**src/rtl/sgd_x_updated_rd_stream.sv**
```systemverilog
// Read-side drain for the x_updated BRAM: sweeps every word once per start pulse and
// streams it out over valid/ready through a credit-managed first-word-fall-through FIFO.
`ifndef NUM_BITS_PER_BANK
`define NUM_BITS_PER_BANK 4
`endif
`ifndef BIT_WIDTH_OF_BANK
`define BIT_WIDTH_OF_BANK 3
`endif
`ifndef ENGINE_NUM_WIDTH
`define ENGINE_NUM_WIDTH 1
`endif
`ifndef DIS_X_BIT_DEPTH
`define DIS_X_BIT_DEPTH 9
`endif

module sgd_x_updated_rd_stream #(
    parameter int RD_LATENCY = 2,
    parameter int FIFO_DEPTH = 8
) (
    input  logic                              clk,
    input  logic                              rst_n,
    input  logic                              start,
    input  logic [31:0]                       dimension,
    output logic                              x_rd_en,
    output logic [`DIS_X_BIT_DEPTH-1:0]       x_rd_addr,
    input  logic [`NUM_BITS_PER_BANK*32-1:0]  x_rd_data,
    output logic [`NUM_BITS_PER_BANK*32-1:0]  m_data,
    output logic                              m_valid,
    input  logic                              m_ready,
    output logic                              m_last,
    output logic                              busy,
    output logic                              done
);

    localparam int LG = `BIT_WIDTH_OF_BANK + `ENGINE_NUM_WIDTH;
    localparam int DW = `NUM_BITS_PER_BANK * 32;
    localparam int AW = `DIS_X_BIT_DEPTH;
    localparam int PW = $clog2(FIFO_DEPTH);
    localparam int CW = PW + 1;

    typedef enum logic [2:0] {IDLE, LEN, READ, DRAIN, DONE} state_t;

    state_t              state;
    logic [31:0]         dim_reg;
    logic [31:0]         main_counter;
    logic [31:0]         mc_calc;
    logic [AW-1:0]       rd_addr;
    logic [CW-1:0]       credits;
    logic [CW-1:0]       fifo_count;
    logic [RD_LATENCY-1:0] vpipe;
    logic [RD_LATENCY-1:0] lpipe;
    logic [PW-1:0]       wr_ptr;
    logic [PW-1:0]       rd_ptr;
    logic [DW-1:0]       mem [FIFO_DEPTH];
    logic [FIFO_DEPTH-1:0] last_mem;
    logic                issue;
    logic                issue_last;
    logic                hs;
    logic                fifo_wr;

    // Word count rounds the dimension up to whole groups of G elements.
    assign mc_calc    = (dim_reg >> LG) + {31'd0, |dim_reg[LG-1:0]};
    assign issue      = (state == READ) && (credits < CW'(FIFO_DEPTH));
    assign issue_last = ({{(32-AW){1'b0}}, rd_addr} == main_counter - 32'd1);
    assign x_rd_en    = issue;
    assign x_rd_addr  = rd_addr;
    assign fifo_wr    = vpipe[RD_LATENCY-1];
    assign m_valid    = (fifo_count != '0);
    assign m_data     = m_valid ? mem[rd_ptr] : '0;
    assign m_last     = m_valid & last_mem[rd_ptr];
    assign hs         = m_valid & m_ready;

    always_ff @(posedge clk or negedge rst_n) begin
        if (!rst_n) begin
            state        <= IDLE;
            busy         <= 1'b0;
            done         <= 1'b0;
            dim_reg      <= '0;
            main_counter <= '0;
            rd_addr      <= '0;
        end else begin
            case (state)
                IDLE: begin
                    done <= 1'b0;
                    if (start) begin
                        dim_reg <= dimension;
                        rd_addr <= '0;
                        busy    <= 1'b1;
                        state   <= LEN;
                    end
                end
                LEN: begin
                    main_counter <= mc_calc;
                    if (mc_calc != 32'd0) begin
                        state <= READ;
                    end else begin
                        state <= DONE;
                        done  <= 1'b1;
                    end
                end
                READ: begin
                    if (issue) begin
                        rd_addr <= rd_addr + 1'b1;
                        if (issue_last) state <= DRAIN;
                    end
                end
                DRAIN: begin
                    if (hs && m_last) begin
                        state <= DONE;
                        done  <= 1'b1;
                    end
                end
                DONE: begin
                    done  <= 1'b0;
                    busy  <= 1'b0;
                    state <= IDLE;
                end
                default: state <= IDLE;
            endcase
        end
    end

    // Credits cover both in-flight reads and buffered words, so the FIFO can never overflow.
    always_ff @(posedge clk or negedge rst_n) begin
        if (!rst_n) begin
            vpipe      <= '0;
            lpipe      <= '0;
            credits    <= '0;
            fifo_count <= '0;
            wr_ptr     <= '0;
            rd_ptr     <= '0;
        end else begin
            vpipe[0] <= issue;
            lpipe[0] <= issue & issue_last;
            for (int i = 1; i < RD_LATENCY; i++) begin
                vpipe[i] <= vpipe[i-1];
                lpipe[i] <= lpipe[i-1];
            end
            credits    <= credits + CW'(issue) - CW'(hs);
            fifo_count <= fifo_count + CW'(fifo_wr) - CW'(hs);
            if (fifo_wr) wr_ptr <= wr_ptr + 1'b1;
            if (hs)      rd_ptr <= rd_ptr + 1'b1;
        end
    end

    always_ff @(posedge clk) begin
        if (fifo_wr) begin
            mem[wr_ptr]      <= x_rd_data;
            last_mem[wr_ptr] <= lpipe[RD_LATENCY-1];
        end
    end

endmodule
```
**config.mk**
```make
export PLATFORM = asap7
export DESIGN_NAME = sgd_x_updated_rd_stream
export DESIGN_NICKNAME = d
export VERILOG_FILES = /design/src/rtl/sgd_x_updated_rd_stream.sv
export SDC_FILE = /design/constraint.sdc
export NUM_CORES = 1
export LEC_CHECK = 0
export ABC_AREA = 0
export BUFFER_PORTS_ARGS = -buffer_cell BUFx3_ASAP7_75t_R
export CAP_MARGIN = 30
export CORE_ASPECT_RATIO = 0.8
export CORE_MARGIN = 0.5
export CORE_UTILIZATION = 61
export CORNER = BC
export DETAILED_ROUTE_END_ITERATION = 8
export GPL_TIMING_DRIVEN = 0
export PLACE_DENSITY_LB_ADDON = 0.08
export SLEW_MARGIN = 30
export SYNTH_ARGS = -nofsm -noshare
export SYNTH_HDL_FRONTEND = slang
export SYNTH_SLANG_ARGS = --single-unit
```
**constraint.sdc**
```tcl
# times in ps, capacitances in fF
create_clock -name clk -period 373 [get_ports clk]
set_input_delay 37.3 -clock clk [delete_from_list [all_inputs] [get_ports clk]]
set_output_delay 37.3 -clock clk [all_outputs]
set_load 0.5 [all_outputs]
```
==> parameters.txt, run 1 <==
Parameter                              Value

Run status
  Status ... finished with violations
  Failing checks ... setup timing

Floorplanning
  Die area ... 1310 um2
  Initial standard-cell utilization of the core ... 61.5%
  Area of the core ... 1230 um2
  I/O pin total ... 306
  Die width ... 40.4 um
  Number of cell rows ... 116
  Die Height ... 32.5 um

Clock network
  Clock tree from TritonCTS ... built
  Buffer cell driving the clock tree root ... BUFx8_ASAP7_75t_R
  Sinks on the clock net ... 1125
  Total CTS buffers ... 54
  Number of buffers on the longest clock path ... 3
  Number of levels in the clock H-tree ... 2
  Post-CTS clock slew at the launch and capture registers of the worst setup and hold paths ... 16 ps
  Worst-Skew Late Latency ... 87 ps
  Setup fix buffers added after clock tree synthesis ... 0

STA
  Final slew viol count ... 0
  Headroom to the max-slew limit ... 68.5%
  Setup skew after layout ... 11.9 ps
  Achievable frequency ... 2680 MHz
  Worst slew pin tran ... 101 ps
  Min Clock Period, post-route ... 373 ps
  Final setup violation count ... 2
  Smallest hold slack ... 4.83 ps
  Final WS setup ... -0.167 ps
  RSZ-0062 raised after global routing ... true
  Final number of hold-violating endpoints ... 0
  Period utilisation layout ... 100%
  Setup_tns ... -0.298 ps

Synthesis
  Area of the mapped netlist ... 757 um2
  Largest family of logic cells by synthesized area ... simple AND/OR/NAND/NOR gates
  Simple-gate share of the synthesized area ... 25.1%
  Share of synthesized cell area in full adder, half adder and majority cells ... 0.0539%
  Seq cells post-synth ... 1125
  Count of distinct cell types in the synthesized netlist ... 40
  Xor and xnor area share after synthesis ... 0.890%
  Count of warnings emitted by yosys ... 1
  Cell count after synthesis ... 6042
  Compound-cell area share of the yosys netlist ... 21.7%
  Sequential cell area fraction in the yosys report ... 44.4%
  Synthesized area per cell ... 0.125 um2

Worst setup path
  Critical path fanouts, max ... 10
  Reg2Reg Setup Slack ... 51 ps
  CP Data Arrival Time ... 336 ps
  Critical register-to-register path endpoint ... done
  Worst setup path class ... flip-flop to output port
  Reg-to-Reg Start ... dim_reg[6]
  Type of destination of the critical path ... output port
  Critical path launch point type ... flip-flop
  Worst R2R Path Depth ... 8
  Critical path required time ... 336 ps

Finish
  Number of nets in the final layout ... 7307
  Layout Cells excl Fill ... 7477
  Final standard cell utilization of the core ... 70.7%
  Share of post-route cells with drive strength above 1 ... 30.1%
  Area growth from synthesis to layout ... 14.9%
  Number of flip-flops in the largest register ... 1024
  Layout filler cell count ... 6533
  N_diodes ... 0
  Commonest cells after routing, fill and taps aside ... AO21x1_ASAP7_75t_R, NOR2x1_ASAP7_75t_R, BUFx2_ASAP7_75t_R
  Most common cell after layout, fill and taps aside ... AO21x1_ASAP7_75t_R

Placed design
  Number of port buffers ... 304
  Total half-perimeter wirelength after legalization and detailed placement ... 12.8 mm
  Cell total after placement ... 6731
  Final weighted congestion of routability-driven global placement ... 0.577

Power and ir drop
  Power density of the placed cells ... 29700 nW/um2
  Part of the total power dissipated in the clock network ... 13.2%
  Leakage Power ... 547 nW
  Sequential fraction of design power ... 37.3%
  Worst vdd ir ... 9.52 mV
  Proportion of power drawn by combinational gates ... 49.5%
  Fraction of power spent switching nets ... 34.8%
  Internal power of the cells ... 16.8 mW
  Net Sw Power ... 9.00 mW

Detailed routing
  First-iteration detailed-routing DRC count ... 1352
  Vias/cell ... 7.73
  Via total after detailed routing ... 57783
  Post-DR wirelength/cell ... 2.50 um
  Final Routed Wirelength ... 18.7 mm
  Remaining DRCs ... 0
  Number of routed nets with antenna violations ... 0
  Number of detailed-route iterations in the first pass ... 4

Job
  # Max-Cap Violations ... 0

GRT
  Number of global-route vias before repair ... 50451
  Largest net degree at the start of global routing ... 45
  Total gr overflow ... 0
  GRT Util Overall ... 16.7%
  First-pass GRT wire length ... 27.8 mm

Min path
  Min-delay worst type ... input port to flip-flop
  Critical hold path startpoint ... dimension[26]
  Endpoint of the worst hold path ... dim_reg[26]
  Hold path cells ... 5
==> cells by family after synthesis <==
| group | count (synthesis) |
|---|---|
| xor+xnor | 42 |
| compound gates | 1676 |
| buf+inv | 1039 |
| simple gates | 2157 |
| fa+ha+maj | 2 |
| other cells | 1 |
| flops | 1125 |
==> timing repair <==
| action | in CTS | in global routing |
|---|---|---|
| hold buffers | 645 | 0 |
| setup endpoints to repair | 128 | 128 |
| resized for setup | 47 | 34 |
| endpoints found under the hold margin | 1113 | 0 |
==> power by group through the flow <==
stage / clock network, mW / registers [mW] / logic (mW)
after floorplan: 0 / 9.67 / 9.70
after global placement: 0 / 9.77 / 12.0
after detailed placement: 0 / 9.78 / 12.1
after CTS: 3.40 / 9.64 / 12.6
after global routing: 3.52 / 9.74 / 13.3
final: 3.41 / 9.64 / 12.8
==> layout make-up <==
| cell class | instances | area [um2] | share of cell area [%] |
|---|---|---|---|
| plain buffers | 473 | 36.1 | 4.14 |
| clock buffers | 86 | 23.4 | 2.69 |
| clock inverters | 15 | 1.18 | 0.136 |
| inverters | 566 | 24.8 | 2.85 |
| multi-input cells | 3877 | 362 | 41.6 |
| flip-flops and latches | 1125 | 336 | 38.6 |
| well taps | 291 | 8.49 | 0.975 |
| tie cells | 93 | 4.07 | 0.468 |
| repair buffers | 951 | 74.3 | 8.54 |
==> synth_stat cells, drive strengths merged <==
cell,n,area [um2]
AO21,1084,94.8
NOR2,1069,93.5
DFFHQN,1032,301
INV,566,24.8
NAND2,557,48.7
OA211,520,60.7
BUF,473,34.6
OR3,276,24.2
AND3,171,15.0
DFFASRHQN,93,35.3
OA21,32,3.27
XNOR2,21,3.37
XOR2,21,3.37
AND4,19,1.94
AND2,17,1.49
OR2,16,1.40
OAI21,15,1.75
OR4,13,1.34
AND5,9,1.05
AOI21,6,0.700
OR5,6,0.700
AO31,4,0.933
AOI22,3,0.437
NAND3,3,0.481
AO221,2,0.292
AOI211,2,0.350
FA,2,0.408
OA22,2,0.292
OAI22,2,0.292
AO211,1,0.233
AO22,1,0.131
AO32,1,0.117
NOR3,1,0.160
OA31,1,0.219
TIEHI,1,0.0437
==> worst max path at each step <==
stage | start | endpoint | slack, ps | cells past startpoint
2_1_floorplan | dim_reg[8] | done | 85 | 8
3_3_place_gp | dim_reg[8] | done | 67 | 8
3_5_place_dp | dim_reg[8] | done | 67 | 8
4_1_cts | rd_ptr[0] | m_data[57] | -1 | 9
5_1_grt | rd_ptr[0] | m_data[75] | -12 | 9
6_report | rd_ptr[0] | m_data[72] | -0.2 | 9
==> layer usage <==
layer  up-vias  GRT usage, %  wire, um  share of wire, %
M7           -             0         0                 0
M6           0             0         4             0.021
M5           2          3.19       543               2.9
M4         432          3.15      2490                13
M3        4371          32.8      8720                47
M2       30970          42.5      6950                37
M1       22008             -         -                 -
==> per-stage QoR <==
stage | instance area (um2) | worst slack (ps) | total power, mW
floorplan | 761 | 84.6 | 19.4
global placement | 796 | 66.7 | 21.8
detailed placement | 797 | 67.3 | 21.9
CTS | 869 | -1.37 | 25.7
global route | 870 | -11.6 | 26.6
finish | 870 | -0.167 | 25.8
==> worst max-delay path, stage by stage, from the launching register on <==
cell and delay [ps]:
DFFASRHQNx1_ASAP7_75t_R 40, BUFx2_ASAP7_75t_R 25, BUFx3_ASAP7_75t_R 25, BUFx4f_ASAP7_75t_R 26
BUFx2_ASAP7_75t_R 37, NAND2x1_ASAP7_75t_R 8, OA211x2_ASAP7_75t_R 27, OR3x1_ASAP7_75t_R 20
AND3x1_ASAP7_75t_R 14, BUFx3_ASAP7_75t_R 13
Note: power is estimated with default switching activity, not from simulation.
==> run 2: changes to the inputs <==
Settings changed: CORE_UTILIZATION 61 to 66.
Clock period 373 ps to 436 ps, I/O delays scaled along.
==> parameters.txt, run 2 (same netlist as run 1, synthesis figures left out) <==
Parameter                              Value

Power and ir drop
  Worst vdd ir ... 11.4 mV (+20%)
  Power density of the placed cells ... 25400 nW/um2 (-14%)
  Leakage Power ... 537 nW (-1.9%)

Clock network
  Total CTS buffers ... 53 (-1.9%)
  Clock tree from TritonCTS ... built
  Buffer cell driving the clock tree root ... BUFx8_ASAP7_75t_R
  Number of levels in the clock H-tree ... 2 (unchanged)
  Post-CTS clock slew at the launch and capture registers of the worst setup and hold paths ... 16 ps (about the same)
  Number of buffers on the longest clock path ... 3 (unchanged)
  Worst-Skew Late Latency ... 85 ps (-2 ps)
  PostCTS Resize Cnt ... 0 (-100%)
  Sinks on the clock net ... 1125 (unchanged)

STA
  Setup skew after layout ... 10.5 ps (-1.39 ps)
  Final slew viol count ... 0 (unchanged)
  Period utilisation layout ... 91.3%
  Final number of hold-violating endpoints ... 0 (unchanged)
  Min Clock Period, post-route ... 398 ps
  Achievable frequency ... 2510 MHz
  Worst slew pin tran ... 117 ps (+16.0 ps)
  Headroom to the max-slew limit ... 63.5% (-5.0 points)
  Setup_tns ... 0 ps (+0.298 ps)
  Final setup violation count ... 0 (-2)
  Smallest hold slack ... 3.96 ps (-0.862 ps)
  RSZ-0062 raised after global routing ... false

Detailed routing
  Via total after detailed routing ... 57233 (-0.95%)
  M2 layer wirelength in the final routing ... 6.57 mm (-5.5%)
  Routed wl M4 ... 2.85 mm (+15%)
  Number of detailed-route iterations in the first pass ... 4 (unchanged)
  Remaining DRCs ... 0 (unchanged)
  Number of routed nets with antenna violations ... 0 (unchanged)
  Vias/cell ... 7.84 (+1.4%)
  Final Routed Wirelength ... 18.2 mm (-2.5%)
  Post-DR wirelength/cell ... 2.50 um (-0.20%)
  First-iteration detailed-routing DRC count ... 1401 (+3.6%)
  Routed wire length on M3 ... 8.28 mm (-5.1%)

Finish
  Commonest cells after routing, fill and taps aside ... AO21x1_ASAP7_75t_R, NOR2x1_ASAP7_75t_R, DFFHQNx1_ASAP7_75t_R
  Share of post-route cells with drive strength above 1 ... 28.5% (-1.6 points)
  Area growth from synthesis to layout ... 12.9%
  Most common cell after layout, fill and taps aside ... AO21x1_ASAP7_75t_R
  Number of flip-flops in the largest register ... 1024 (unchanged)
  N_diodes ... 0 (unchanged)
  Number of nets in the final layout ... 7147 (-2.2%)

Floorplanning
  Die Height ... 31.3 um (-3.7%)
  Die area ... 1220 um2 (-7.4%)
  Initial standard-cell utilization of the core ... 66.2% (+4.7 points)
  Area of the core ... 1140 um2 (-7.2%)
  I/O pin total ... 306 (unchanged)
  Number of cell rows ... 112 (-3.4%)
  Die width ... 38.9 um (-3.8%)

Min path
  Min-delay worst type ... input port to flip-flop

Worst setup path
  Critical path fanouts, max ... 10 (unchanged)
  Worst setup path class ... flip-flop to output port
  Count of buffer and inverter cells on the critical path ... 5 (unchanged)
  Ordered cell list for the critical path ... BUFx2, BUFx2, BUFx2, BUFx2, NAND2x1, OA211x2, OR3x1, AND3x1, BUFx3
  Worst path top cell family by delay ... buffers and inverters
  Critical-path cell with the highest stage delay ... BUFx2_ASAP7_75t_R
  CP Data Arrival Time ... 355 ps (+19 ps)
  Crit-path most repeated cell ... BUFx2_ASAP7_75t_R
  Type of destination of the critical path ... output port
  Critical path launch point type ... flip-flop
  Highest cell delay on the worst timing path ... 41 ps (about the same)
  Critical path required time ... 392 ps (+57 ps)

Run status
  Status ... finished clean

Job
  # Max-Cap Violations ... 0 (unchanged)

GRT
  First-pass GRT wire length ... 27.4 mm (-1.6%)
  Number of global-route vias before repair ... 50207 (-0.48%)
  GRT Util Overall ... 17.6% (+0.97 points)
  Largest net degree at the start of global routing ... 35 (-22%)
  Total gr overflow ... 0 (unchanged)

Placed design
  Total half-perimeter wirelength after legalization and detailed placement ... 12.7 mm (-0.60%)
  Number of port buffers ... 304 (unchanged)
  Final weighted congestion of routability-driven global placement ... 0.616 (+6.8%)
==> run 2: metrics by stage <==
step / total power [mW] / setup WS (ps) / std cells / util (%) / cell area (um2)
finish: 21.7 / 37.8 / 7302 / 74.8 / 855
global route: 22.3 / 24.6 / 7302 / 74.8 / 855
CTS: 21.6 / 32.6 / 7300 / 74.8 / 855
detailed placement: 18.7 / 126 / 6721 / 69.7 / 797
global placement: 18.6 / 127 / 6719 / 69.6 / 796
floorplan: 16.6 / 148 / 6134 / - / 761
==> run 2: final cells by class <==
cell class,instances,area [um2]
sequential,1125,336
fill,5810,288
buffer,473,34.6
timing repair buffer,792,62.7
inverter,566,24.8
clock buffer,83,22.1
tie,93,4.07
clock inverter,12,0.904
multi-input combinational,3877,362
tap,281,8.19
==> run 2: report_power, final <==
part	switching [mW]	internal, mW
logic	4.94	5.76
registers	1.31	6.94
clock network	1.34	1.44
total	7.60	14.1
==> run 2: timing repair <==
action	in CTS	in global routing
endpoints found under the hold margin	1127	4
setup buffers	0	0
endpoints found under the setup margin	0	0
hold buffers	484	2
==> run 2: metal layers <==
layer  global-route usage, %  up-vias  part of all wire, %
M5                      3.37       12                  2.9
M2                      44.8    30425                   36
M3                      34.1     4682                   45
M1                         -    21683                    -
M6                         0        4                0.044
M7                         0        -               0.0055
M4                      4.29      427                   16
==> run 2: final timing paths <==
path	from	endpoint	slack, ps	cells after the start
worst max-delay path	rd_ptr[0]	m_data[3]	38	9
worst min-delay path	x_rd_data[116]	mem[1][116]	4	4
worst max register to register	dim_reg[6]	done	121	8
worst min register to register	vpipe[0]	vpipe[1]	25	1
max in group asynchronous	rst_n	main_counter[20]	367	7
min in group asynchronous	rst_n	x_rd_addr[4]	10	6
==> run 2: worst min-delay path: cells and delay by family <==
kind,cells,cell delay [ps]
AO/OA/AOI/OAI,1,17
buffers and inverters,3,39
==> run 3: changes to the inputs <==
Settings changed: CORE_UTILIZATION 66 to 40, PLACE_DENSITY from default to 0.69, PLACE_DENSITY_LB_ADDON 0.08 to default, SLEW_MARGIN 30 to default.
==> parameters.txt, run 3 (same netlist as run 1, synthesis figures left out) <==
Parameter                              Value

Run status
  Status ... finished clean

STA
  Setup skew after layout ... 11.0 ps (+0.453 ps)
  Final number of hold-violating endpoints ... 0 (unchanged)
  Final slew viol count ... 0 (unchanged)
  Setup_tns ... 0 ps (unchanged)
  RSZ-0062 raised after global routing ... false
  Min Clock Period, post-route ... 392 ps (-6.15 ps)
  Final WS setup ... 43.9 ps (+6.15 ps)
  Final setup violation count ... 0 (unchanged)
  Headroom to the max-slew limit ... 64.2% (+0.63 points)
  Period utilisation layout ... 89.9% (-1.4 points)
  Worst slew pin tran ... 115 ps (-2.03 ps)
  Achievable frequency ... 2550 MHz (+1.6%)
  Smallest hold slack ... 8.37 ps (+4.41 ps)

Placed design
  Final weighted congestion of routability-driven global placement ... 0.569 (-7.7%)
  Total half-perimeter wirelength after legalization and detailed placement ... 13.5 mm (+6.4%)
  Setup WS pre-CTS ... 127 ps (+0.984 ps)
  Number of port buffers ... 304 (unchanged)

Detailed routing
  First-iteration detailed-routing DRC count ... 1310 (-6.5%)
  Final Routed Wirelength ... 19.5 mm (+6.9%)
  Remaining DRCs ... 0 (unchanged)
  Vias/cell ... 7.59 (-3.1%)
  Via total after detailed routing ... 56974 (-0.45%)
  Number of detailed-route iterations in the first pass ... 4 (unchanged)
  Post-DR wirelength/cell ... 2.60 um (+4.1%)
  Number of routed nets with antenna violations ... 0 (unchanged)

Worst setup path
  Critical path launch point type ... flip-flop
  Reg-to-Reg Start ... dim_reg[6]
  Critical path fanouts, max ... 10 (unchanged)
  Setup crit end ... m_data[19]
  Reg2Reg Setup Slack ... 124 ps (+4 ps)
  Critical path launch point ... rd_ptr[0]
  Worst R2R Path Depth ... 8 (unchanged)
  CP Data Arrival Time ... 348 ps (-6 ps)
  Critical register-to-register path endpoint ... done
  Worst setup path class ... flip-flop to output port
  Critical path required time ... 392 ps (about the same)
  Type of destination of the critical path ... output port

Floorplanning
  Number of cell rows ... 143 (+28%)
  Area of the core ... 1880 um2 (+64%)
  Initial standard-cell utilization of the core ... 40.3% (-26 points)
  Die Height ... 39.9 um (+28%)
  I/O pin total ... 306 (unchanged)
  Die area ... 1980 um2 (+63%)
  Die width ... 49.6 um (+28%)

GRT
  Number of global-route vias before repair ... 50154 (-0.11%)
  Total gr overflow ... 0 (unchanged)
  GRT Util Overall ... 11.3% (-6.3 points)
  Largest net degree at the start of global routing ... 59 (+69%)
  First-pass GRT wire length ... 28.6 mm (+4.3%)

Clock network
  Number of buffers added to fix hold violations after cts ... 601 (+24%)
  Worst-Skew Late Latency ... 81 ps (-4 ps)
  Number of levels in the clock H-tree ... 2 (unchanged)
  Setup fix buffers added after clock tree synthesis ... 0 (unchanged)
  Sinks on the clock net ... 1125 (unchanged)
  Post-CTS clock slew at the launch and capture registers of the worst setup and hold paths ... 21 ps (+5 ps)
  Total CTS buffers ... 56 (+5.7%)
  Number of buffers on the longest clock path ... 3 (unchanged)
  Clock tree from TritonCTS ... built
  Buffer cell driving the clock tree root ... BUFx16f_ASAP7_75t_R
  PostCTS Resize Cnt ... 0 (unchanged)

Job
  # Max-Cap Violations ... 0 (unchanged)

Power and ir drop
  Leakage Power ... 553 nW (+3.0%)
  Sequential fraction of design power ... 36.1% (-1.8 points)
  Part of the total power dissipated in the clock network ... 15.9% (+3.1 points)
  Worst vdd ir ... 11.6 mV (+1.4%)
  Fraction of power spent switching nets ... 34.4% (-0.58 points)
  Internal power of the cells ... 15.0 mW (+5.8%)
  Net Sw Power ... 7.83 mW (+3.1%)
  Power density of the placed cells ... 26000 nW/um2 (+2.3%)
  Proportion of power drawn by combinational gates ... 47.9% (-1.3 points)

Finish
  Share of post-route cells with drive strength above 1 ... 29.7% (+1.2 points)
  Number of flip-flops in the largest register ... 1024 (unchanged)
  Area growth from synthesis to layout ... 15.8%
  Number of nets in the final layout ... 7264 (+1.6%)
  Most common cell after layout, fill and taps aside ... AO21x1_ASAP7_75t_R
  Commonest cells after routing, fill and taps aside ... AO21x1_ASAP7_75t_R, BUFx2_ASAP7_75t_R, NOR2x1_ASAP7_75t_R
  N_diodes ... 0 (unchanged)

Min path
  Critical hold path startpoint ... x_rd_data[16]
  Min-delay worst type ... input port to flip-flop
run 3: cell types whose count changed in the layout (fill, tap and decap cells not counted), sizes merged:
cell / change
BUF: +115
INV: +4
CKINVDC: +5
run 3: per-layer routing:
metal	part of all wire (%)	track usage (%)	wire length (um)	vias to the layer above
M6	0.0051	0	1	0
M5	2.4	1.92	473	2
M7	0	0	0	-
M4	11	2.08	2070	361
M1	-	-	-	21925
M2	40	28.8	7810	31111
M3	47	22.5	9150	3575
run 3: worst max-delay path, cell delays in order, from the launching register on:
cell and delay (ps):
DFFASRHQNx1_ASAP7_75t_R 39, BUFx2_ASAP7_75t_R 24, BUFx2_ASAP7_75t_R 26, BUFx2_ASAP7_75t_R 41, BUFx2_ASAP7_75t_R 41, NAND2x1_ASAP7_75t_R 8, OA211x2_ASAP7_75t_R 27, OR3x1_ASAP7_75t_R 21
AND3x1_ASAP7_75t_R 20, BUFx3_ASAP7_75t_R 17
run 3: cell type report:
type	count	area, um2
Tie cell	93	4.07
Timing Repair Buffer	906	70.7
Sequential cell	1125	336
Fill cell	9012	1000
Inverter	566	24.8
Clock inverter	21	3.73
Tap cell	358	10.4
Buffer	473	34.6
Clock buffer	84	30.6
Multi-Input combinational cell	3877	362
run 3: stage by stage:
step / util (%) / instances / area [um2] / power, mW
after detailed placement: 42.6 / 6797 / 799 / 18.9
after CTS: 46.7 / 7503 / 877 / 22.8
after global placement: 42.5 / 6796 / 798 / 18.8
final: 46.7 / 7503 / 877 / 22.8
after global routing: 46.7 / 7503 / 877 / 23.5
after floorplan: - / 6134 / 761 / 16.6
run 3: worst min-delay path by stage:
stage,end,slack [ps],cells after the start
after global placement,vpipe[1],31,1
after CTS,mem[3][91],0.02,4
after detailed placement,vpipe[1],32,1
final,mem[1][16],8,4
after floorplan,busy,27,0
after global routing,mem[1][16],4,4
run 3: power by group through the flow:
stage,logic [mW],clock network [mW],registers [mW]
after floorplan,8.30,0,8.27
after global placement,10.4,0,8.35
after detailed placement,10.5,0,8.37
after CTS,10.9,3.65,8.24
after global routing,11.4,3.76,8.33
final,10.9,3.64,8.24
